### src/rtl/if_stage_pkg.sv
// Shared definitions for the instruction-fetch stage: next-PC select codes,
// FSM states, instruction field positions and the default reset PC.
package if_stage_pkg;

  typedef enum logic [1:0] {
    PC_SEQ  = 2'b00,
    PC_REL  = 2'b01,
    PC_REG  = 2'b10,
    PC_RSVD = 2'b11
  } pc_src_e;

  typedef enum logic {
    ST_REQ  = 1'b0,
    ST_EXEC = 1'b1
  } state_e;

  localparam int unsigned OPCODE_MSB = 31;
  localparam int unsigned OPCODE_LSB = 21;
  localparam int unsigned COND_MSB   = 3;
  localparam int unsigned COND_LSB   = 0;

  localparam logic [63:0] DEFAULT_RESET_PC = 64'h0;

  // Relative and register branches count as taken; reserved behaves as sequential.
  function automatic logic is_taken(input logic [1:0] src);
    return (src == PC_REL) || (src == PC_REG);
  endfunction

endpackage

### src/rtl/if_stage_pc_next.sv
// Combinational next-PC selection for the fetch stage; the result is always
// word aligned and all arithmetic wraps modulo 2^64.
module if_stage_pc_next
  import if_stage_pkg::*;
(
  input  logic [63:0] pc,
  input  logic [1:0]  pc_src,
  input  logic [63:0] branch_offset,
  input  logic [63:0] br_target,
  output logic [63:0] next_pc
);

  logic [63:0] target;

  always_comb begin
    target = pc + 64'd4;
    case (pc_src_e'(pc_src))
      PC_REL:  target = pc + (branch_offset << 2);
      PC_REG:  target = br_target;
      default: target = pc + 64'd4;
    endcase
    next_pc = target & ~64'h3;
  end

endmodule

### src/rtl/if_stage.sv
// Two-state (REQ/EXEC) instruction fetch stage with instruction register.
// Optional performance counters enabled by defining IF_STAGE_PERF_CNT_EN.
module if_stage
  import if_stage_pkg::*;
#(
  parameter logic [63:0] RESET_PC = DEFAULT_RESET_PC
) (
  input  logic        clk,
  input  logic        rst_n,
  output logic        imem_req,
  output logic [63:0] imem_addr,
  input  logic        imem_ack,
  input  logic [31:0] imem_rdata,
  input  logic        stall,
  input  logic [1:0]  pc_src,
  input  logic [63:0] branch_offset,
  input  logic [63:0] br_target,
  output logic [63:0] pc,
  output logic [31:0] instr,
  output logic [10:0] op_code,
  output logic [3:0]  cond,
  output logic        instr_valid,
  output logic [31:0] instr_count,
  output logic [31:0] taken_count
);

  state_e      state, state_nxt;
  logic        fetch_done;
  logic        commit;
  logic [63:0] next_pc;

  if_stage_pc_next u_pc_next (
    .pc            (pc),
    .pc_src        (pc_src),
    .branch_offset (branch_offset),
    .br_target     (br_target),
    .next_pc       (next_pc)
  );

  always_ff @(posedge clk or negedge rst_n) begin
    if (!rst_n) state <= ST_REQ;
    else        state <= state_nxt;
  end

  always_comb begin
    state_nxt   = state;
    imem_req    = 1'b0;
    instr_valid = 1'b0;
    fetch_done  = 1'b0;
    commit      = 1'b0;
    case (state)
      ST_REQ: begin
        // Request is masked during reset even though the state already reads REQ.
        imem_req   = rst_n;
        fetch_done = imem_ack;
        if (imem_ack) state_nxt = ST_EXEC;
      end
      ST_EXEC: begin
        instr_valid = ~stall;
        commit      = ~stall;
        if (!stall) state_nxt = ST_REQ;
      end
      default: state_nxt = ST_REQ;
    endcase
  end

  always_ff @(posedge clk or negedge rst_n) begin
    if (!rst_n) begin
      pc    <= RESET_PC;
      instr <= '0;
    end else begin
      if (fetch_done) instr <= imem_rdata;
      if (commit)     pc    <= next_pc;
    end
  end

  assign imem_addr = pc;
  assign op_code   = instr[OPCODE_MSB:OPCODE_LSB];
  assign cond      = instr[COND_MSB:COND_LSB];

`ifdef IF_STAGE_PERF_CNT_EN
  always_ff @(posedge clk or negedge rst_n) begin
    if (!rst_n) begin
      instr_count <= '0;
      taken_count <= '0;
    end else if (commit) begin
      instr_count <= instr_count + 32'd1;
      if (is_taken(pc_src)) taken_count <= taken_count + 32'd1;
    end
  end
`else
  assign instr_count = '0;
  assign taken_count = '0;
`endif

endmodule

### config.mk
export PLATFORM = ihp-sg13g2
export DESIGN_NAME = if_stage
export DESIGN_NICKNAME = d
export VERILOG_FILES = /design/src/rtl/if_stage_pkg.sv /design/src/rtl/if_stage_pc_next.sv /design/src/rtl/if_stage.sv
export SDC_FILE = /design/constraint.sdc
export NUM_CORES = 1
export LEC_CHECK = 0
export BUFFER_PORTS_ARGS = -buffer_cell sg13g2_buf_2
export CAP_MARGIN = 30
export CORE_MARGIN = 25
export CORE_UTILIZATION = 61
export CTS_BUF_LIST = sg13g2_buf_8
export CTS_CLUSTER_DIAMETER = 40
export DETAILED_ROUTE_END_ITERATION = 10
export GPL_TIMING_DRIVEN = 0
export PLACE_DENSITY = 0.91
export SLEW_MARGIN = 30
export SYNTH_ARGS = -nofsm -noshare
export SYNTH_HDL_FRONTEND = slang
export SYNTH_SLANG_ARGS = --single-unit
### constraint.sdc
create_clock -name clk -period 6.6 [get_ports clk]
set_clock_uncertainty 0.15 [all_clocks]
set_input_delay 1.32 -clock clk [delete_from_list [all_inputs] [get_ports clk]]
set_output_delay 1.32 -clock clk [all_outputs]
set_load 0.02 [all_outputs]
==> results of run 1 <==
==> final timing paths <==
path                                  to  slack [ns]  cells past startpoint
min                             instr[7]        0.17                      1
max in group asynchronous       instr[2]        4.17                      5
max reg2reg                imem_addr[59]        3.49                     20
max                        imem_addr[56]        0.14                     28
min in group asynchronous  imem_addr[44]        1.35                      2
min reg2reg                     instr[7]        0.17                      1
==> Yosys cell counts, drive strengths merged, types with 52 or more instances <==
library cell,number
buf,385
and2,52
o21ai,280
a21o,52
nand3,99
nor2,136
inv,106
nor2b,74
nand2,165
a22oi,122
dfrbpq,95
a21oi,123
==> worst reg2reg max path, stage by stage, from the launching register on <==
cell,delay [ns]
dfrbpq_1,0.22
buf_4,0.10
buf_1,0.14
and2_1,0.12
a21oi_1,0.14
a21oi_2,0.11
o21ai_1,0.13
buf_4,0.15
o21ai_1,0.09
buf_4,0.10
a221oi_1,0.21
buf_4,0.17
a21o_1,0.13
buf_4,0.11
a221oi_1,0.13
nor4_1,0.16
or2_1,0.13
buf_1,0.13
xnor2_1,0.12
a21o_1,0.14
a22oi_1,0.11
==> layout make-up <==
class                   instances  area share, %
repair buffers                431           13.7
multi-input cells            1399           51.5
inverters                     106           2.17
plain buffers                 385           11.7
flip-flops and latches         95           17.5
clock inverters                 1         0.0205
clock buffers                  17           1.51
tie cells                      68           1.86
==> through the flow <==
step	utilization, %	instances	setup TNS (ns)
3_3_place_gp	71.6	2335	0
5_1_grt	75.8	2502	0
6_report	75.8	2502	0
3_5_place_dp	74.7	2484	-0.101
2_1_floorplan	-	2053	0
4_1_cts	75.8	2502	0
==> flip-flops by register name (all words and copies together) (netlist names) <==
| signal | cells |
|---|---|
| imem_addr | 62 |
| instr | 32 |
| state | 1 |
==> power by group <==
group	switching, mW	internal, mW
sequential	0.113	1.04
combinational	1.46	0.913
clock	0.168	0.189
==> cells by family (layout without fill, tap and decap cells) <==
logic type | Yosys count | after routing | synth area share, %
other | 1 | 68 | 0.0330
AO/OA/AOI/OAI | 614 | 614 | 28.1
multiplexers | 43 | 43 | 3.54
AND/OR/NAND/NOR | 679 | 679 | 26.3
flip-flops | 95 | 95 | 21.1
buffers and inverters | 491 | 940 | 16.7
XOR/XNOR | 63 | 63 | 4.15
==> routing by layer <==
| metal | vias to the layer above | share of wire, % |
|---|---|---|
| Metal1 | 7649 | - |
| Metal2 | 7471 | 41 |
| Metal3 | 1486 | 44 |
| Metal4 | 97 | 15 |
| Metal5 | - | 0.85 |
==> run metrics, run 1 <==
Cell Pwr Density=147 nW/um2; Final setup viols=0; post-route ant nets=0; final period utilization=97.8%; Metal2 wire length=33000 um; Ys Warns=1; Worst EP required=6.57 ns; DRC Markers=0; core footprint=35000 um2; pins over their fanout limit=1; DIE HEIGHT=240 um; Filler cells=1791; DR pass1 iterations=5; DR WL Metal4=11800 um; fin area=26600 um2; Cells after Synth=1986; clk sink count=95; first-pass GRT wire length=115000 um; total power=3.89 mW; I/O pins=407; largest net degree at the start of global routing=17; H-tree lvl count=4; grt total ovfl=0; Metal2 usage=40.5%; initial drt markers=2081; Fin. Hold Viols=0; Initial Util=62.9%; Metal4 Use GR=4.27%; NumNets Final=2669; most frequent cells in the layout=buf_1, buf_2, o21ai_1, nand2_1, nor2_1; Largest stage delay, worst path=0.29 ns; hpwl dp=67600 um; Metal3 WL=35600 um; number of buffers added on ports=282; Setup crit start=pc_src[0]; RSZ-0062 raised after global routing=no; Synth Area per Inst=11.1 um2; failing checks=fanout limit; CP max FO=8; Area Growth Syn to Fin=20.6%; dominant cells by area after synthesis=dfrbpq_1, o21ai_1, buf_1; Post-CTS Hold Fix Bufs=0; Std-Cell Rows=49; Seq. cell area=4650 um2; n_taps=0; Leakage=674 nW; initial antenna violation count=0; Most used DFF post-synth=dfrbpq_1; Critical-path top delay cell=buf_1; Buf+Inv Stages, Crit Path=23; TritonCTS buffer count=17; worst vdd ir=3.64 mV; slew margin rel.=82.6%; gpl congestion=0.665; number of global-route vias before repair=15161; Setup Buffers After CTS=0; Yosys top cell area share=21.1%; Hold Worst Slack=0.171 ns; Slew Viols, Final=0; WL/cell=32.4 um; fin worst setup slack=0.142 ns; DRT Wirelength=81000 um; Place WS=-0.0655 ns; Gates resized, CTS repair=0; GRT Metal3 Usage=27.9%; Vias/cell=6.68; TritonCTS clock tree=built; crit path capture type=flop; Yosys reg bits=95; Max Freq=155 MHz; post-synthesis sequential area ratio=21.1%; critical path class=in -> reg; Unique masters post-synth=34; Synth Cell Area=22000 um2; Yosys top cell by area=dfrbpq_1; clock latency on the worst-skew pair=0.24 ns; vias=16703; Max Cap Viol=0; most common cell after layout, fill and taps aside=buf_1; DP Area=26200 um2; Tot GR Track Use=17.7%; Die W=240 um; CP Launch Type=input port; Hold WC Path Type=reg -> reg; Top Family by Delay on Critical Path=buffers and inverters; reg-to-reg startpoint=imem_addr[2]; die area=57600 um2; CTS root buf=buf_8; Worst-Margin Slew=0.437 ns; global routing's busiest layer=Metal2; CP arrival=6.43 ns; multi-input gate area in the final layout=13700 um2; shortest period the worst path allows=6.46 ns; clock buffer depth=2; most frequent CP cell=buf_1; Hold Crit Start=instr[7]; clock slew at reported path FFs=0.04 ns; share of post-route cells with drive strength above 1=14.4%; antenna cells=0; outcome=finished with violations
Note: power is estimated with default switching activity, not from simulation.
==> inputs of run 2 (changes only) <==
- CORE_UTILIZATION: 61 -> 56
- PLACE_DENSITY: 0.91 -> 0.84
- clock period: 6.6 -> 6.3 ns (I/O delays scaled with it)
==> run metrics, run 2 (same netlist as run 1, synthesis figures left out) <==
clock slew at reported path FFs=0.04 ns; Std-Cell Rows=52; post-route ant nets=0; reg-to-reg critical path endpoint=imem_addr[63]; Final setup viols=0; Worst-Margin Slew=0.388 ns; Top Family by Delay on Critical Path=buffers and inverters; reg-to-reg startpoint=imem_addr[2]; worst vdd ir=3.28 mV; total power=4.07 mW; slew margin rel.=84.5%; final core occ=68.3%; final period utilization=97.0%; Hold WC Path Type=reg -> reg; Max Freq=164 MHz; DIE HEIGHT=248 um; Tot GR Track Use=16.5%; RSZ-0062 raised after global routing=no; initial antenna violation count=0; Hold Crit Start=instr[17]; Buf+Inv Stages, Crit Path=23; pins over their fanout limit=1; CP Launch Type=input port; crit path capture type=flop; CP arrival=6.09 ns; I/O pins=407; most frequent cells in the layout=buf_1, buf_2, o21ai_1, nand2_1, nor2_1; WL/cell=32.1 um; Critical-path top delay cell=buf_1; DP Area=26100 um2; largest net degree at the start of global routing=17; Max Cap Viol=0; Filler cells=2116; Hold Crit Depth=1; most frequent CP cell=buf_2; Largest register FFs=62; TritonCTS clock tree=built; Worst EP required=6.27 ns; fin area=26600 um2; DR pass1 iterations=5; flop-to-flop setup slack=3.29 ns; Area Growth Syn to Fin=20.5%; outcome=finished with violations; failing checks=fanout limit; Largest stage delay, worst path=0.27 ns; vias=16340; Fin. Hold Viols=0; n_taps=0; critical path class=in -> reg; shortest period the worst path allows=6.11 ns; hold endpoint=instr[17]; hpwl dp=66900 um; Seq. cell area=4650 um2; Initial Util=56.7%; NumNets Final=2667; Place WS=-0.363 ns; clk sink count=95; gpl congestion=0.673; Slew Viols, Final=0; CP max FO=8; TritonCTS buffer count=17; most common cell after layout, fill and taps aside=buf_1; die area=61700 um2; Post-CTS Hold Fix Bufs=0; H-tree lvl count=4; Vias/cell=6.54; first-pass GRT wire length=115000 um; grt total ovfl=0; Worst Reg2Reg Path Length in Cells=20; DRT Wirelength=80400 um; Leakage=906 nW; antenna cells=0; multi-input gate area in the final layout=13700 um2; number of global-route vias before repair=14900; share of post-route cells with drive strength above 1=14.5%; fin worst setup slack=0.188 ns; Cell Pwr Density=153 nW/um2; CTS root buf=buf_8; initial drt markers=1601; Die W=248 um; DRC Markers=0; clock latency on the worst-skew pair=0.24 ns; clock buffer depth=2; core footprint=38900 um2; number of buffers added on ports=282
[run 2: cell count changes in the layout (fill, tap and decap cells not counted)]
cell,before,now
buf_2,314,317
buf_1,480,475
[run 2: power by group]
group | switching, mW | internal (mW)
sequential | 0.119 | 1.09
combinational | 1.52 | 0.957
clock | 0.182 | 0.198
total | 1.82 | 2.25
[run 2: area by class of cell]
class | count | share of cell area, %
Sequential cell | 95 | 17.5
Tie cell | 68 | 1.86
Multi-Input combinational cell | 1399 | 51.5
Timing Repair Buffer | 429 | 13.7
Inverter | 106 | 2.17
Clock buffer | 17 | 1.51
Buffer | 385 | 11.7
Clock inverter | 1 | 0.0205
[run 2: metrics by stage]
| stage | hold slack (ns) | std cells | setup TNS, ns |
|---|---|---|---|
| after floorplan | 0.163 | 2053 | 0 |
| after global placement | 0.160 | 2335 | 0 |
| after detailed placement | 0.161 | 2482 | -2.42 |
| after CTS | 0.174 | 2500 | 0 |
| after global routing | 0.181 | 2500 | 0 |
| final | 0.170 | 2500 | 0 |
[run 2: how the worst max path moves through the flow]
stage	startpoint	endpoint	slack [ns]	depth (start not counted)
final	pc_src[0]	imem_addr[56]	0.19	28
after global placement	pc_src[1]	imem_addr[45]	2.08	17
after CTS	pc_src[0]	imem_addr[56]	0.05	28
after detailed placement	pc_src[0]	imem_addr[56]	-0.36	28
after floorplan	pc_src[1]	imem_addr[39]	2.81	18
after global routing	pc_src[0]	imem_addr[58]	0.06	28
[run 2: layer usage]
layer / GRT usage (%) / wire (um) / share of wire [%] / vias to the layer above
Metal5: 0 / 353 / 0.44 / -
Metal4: 3.34 / 9780 / 12 / 55
Metal2: 37.7 / 34100 / 42 / 7385
Metal1: - / - / - / 7649
Metal3: 26.5 / 36100 / 45 / 1251
[run 2: what timing repair did]
| action | CTS | global route |
|---|---|---|
| setup buffers | 0 | 0 |
| gates resized for setup | 1 | 3 |
| setup endpoints to repair | 3 | 10 |
==> inputs of run 3 (changes only) <==
- ABC_AREA: not set -> 1
- CORE_MARGIN: 25 -> 24
- CORE_UTILIZATION: 56 -> 51
- CTS_CLUSTER_DIAMETER: 40 -> 120
==> run metrics, run 3 <==
H-tree lvl count=4; Unique masters post-synth=31; Area Growth Syn to Fin=29.3%; failing checks=fanout limit; Post-CTS Hold Fix Bufs=0; Largest register FFs=62; first-pass GRT wire length=70200 um; Synth Area per Inst=11.7 um2; Cell Pwr Density=152 nW/um2; WL/cell=27.8 um; RSZ-0062 raised after global routing=no; clock latency on the worst-skew pair=0.24 ns; Cells after Synth=1271; most frequent CP cell=buf_1; post-synthesis sequential area ratio=31.4%; shortest period the worst path allows=4.81 ns; Gates resized, CTS repair=0; fin worst setup slack=1.49 ns; synth cell count leaders=inv_1, buf_1, a21oi_1, o21ai_1, nor2_1; DRT Wirelength=48600 um; Final setup viols=0; Yosys top cell by area=dfrbpq_1; antenna cells=0; Cell Count, Final, Fillers Out=1748; Worst EP required=6.27 ns; initial antenna violation count=0; hold endpoint=instr[10]; Setup Buffers After CTS=0; critical path class=in -> reg; clock slew at reported path FFs=0.03 ns; share of post-route cells with drive strength above 1=24.3%; TritonCTS clock tree=built; most frequent cells in the layout=buf_2, buf_1, inv_1, a21oi_1, o21ai_1; Ys Warns=1; flop-to-flop setup slack=2.87 ns; outcome=finished with violations; die area=47800 um2; number of global-route vias before repair=9415; number of buffers added on ports=334; most common cell in the netlist=inv_1; TritonCTS buffer count=17; Top Family by Delay on Critical Path=buffers and inverters; vias=9684; Filler cells=1538; Yosys top cell area share=31.4%; Slew Viols, Final=0; core footprint=28300 um2; I/O pins=407; Vias/cell=5.54; Fin. Hold Viols=0; dominant cells by area after synthesis=dfrbpq_1, a21oi_1, buf_1; initial drt markers=689; Seq. cell area=4650 um2; CP Launch Type=input port; multi-input gate area in the final layout=7560 um2; gpl congestion=0.606; Yosys reg bits=95; grt total ovfl=0; worst vdd ir=2.13 mV; Worst Reg2Reg Path Length in Cells=40; Max Cap Viol=0; Inst Count DP=1730; Most used DFF post-synth=dfrbpq_1; Place WS=1.35 ns; most common cell after layout, fill and taps aside=buf_2; DRC Markers=0; Hold Crit Start=instr[10]; DIE HEIGHT=219 um; crit path capture type=flop; Largest stage delay, worst path=0.23 ns; Die W=219 um; CP max FO=8; DR pass1 iterations=4; largest net degree at the start of global routing=17; slew margin rel.=86.1%; Hold Crit Depth=1; Buf+Inv Stages, Crit Path=14; Worst-Margin Slew=0.349 ns; Hold Worst Slack=0.166 ns; Max Freq=208 MHz; reg-to-reg startpoint=imem_addr[2]; Std-Cell Rows=44; reg-to-reg critical path endpoint=imem_addr[61]; pins over their fanout limit=1; NumNets Final=1915; hpwl dp=42400 um; Tot GR Track Use=13.2%; Synth Cell Area=14800 um2; Final TNS setup=0 ns; CP arrival=4.78 ns; CTS root buf=buf_8; Hold WC Path Type=reg -> reg; Critical-path top delay cell=buf_1; post-route ant nets=0; n_taps=0; Initial Util=52.3%; final period utilization=76.3%; clock buffer depth=2; Leakage=679 nW; clk sink count=95
[run 3: cell count changes after synthesis, sizes merged, moves of 41 or more]
cell and delta:
buf -196, a21oi +45, inv +98, a21o -44, nor2b -63, o21ai -158
nand2 -42, a22oi -119, and2 -41, nand3 -59
[run 3: per-stage QoR]
| stage | power (mW) | utilization (%) | instance area [um2] |
|---|---|---|---|
| floorplan | 2.03 | - | 15300 |
| global placement | 2.50 | 64.7 | 18300 |
| detailed placement | 2.56 | 66.2 | 18800 |
| CTS | 2.92 | 67.7 | 19200 |
| global route | 3.09 | 67.7 | 19200 |
| finish | 2.92 | 67.7 | 19200 |
[run 3: kinds of logic (layout without fill, tap and decap cells)]
family | Yosys count | count (layout) | synth area share (%)
AOI/OAI and AO/OA | 307 | 307 | 19.2
xor gates and xnor gates | 46 | 46 | 4.50
buffers and inverters | 393 | 803 | 17.6
DFF | 95 | 95 | 31.4
muxes | 32 | 32 | 3.92
other | 1 | 68 | 0.0489
and+or+nand+nor | 397 | 397 | 23.4
[run 3: routing by layer]
metal / up-vias / GRT usage [%] / wire length [um]
Metal3: 404 / 20.5 / 21100
Metal2: 4359 / 33.0 / 24900
Metal1: 4914 / - / -
Metal4: 7 / 0.495 / 2570
Metal5: - / 0 / 56
[run 3: layout make-up]
class	count	share of cell area (%)
clock buffers	17	2.09
inverters	204	5.85
clock inverters	1	0.0284
repair buffers	392	18.0
flip-flops and latches	95	24.3
tie cells	68	2.57
multi-input cells	782	39.5
plain buffers	189	7.73
[run 3: worst max path at each step]
stage / from / to / cells past startpoint
3_5_place_dp: pc_src[0] / imem_addr[60] / 31
4_1_cts: pc_src[0] / imem_addr[60] / 31
3_3_place_gp: pc_src[0] / imem_addr[61] / 43
5_1_grt: pc_src[0] / imem_addr[56] / 31
2_1_floorplan: pc_src[0] / imem_addr[63] / 43
6_report: pc_src[0] / imem_addr[60] / 31
[run 3: report_power, final]
group / internal [mW] / switching (mW)
logic: 0.533 / 0.820
registers: 1.08 / 0.132
clock network: 0.197 / 0.160
[run 3: worst reg2reg max path: cells and delay by family (launching register included)]
kind	cells	stage delay [ns]
flip-flops	1	0.22
AND/OR/NAND/NOR	40	2.98
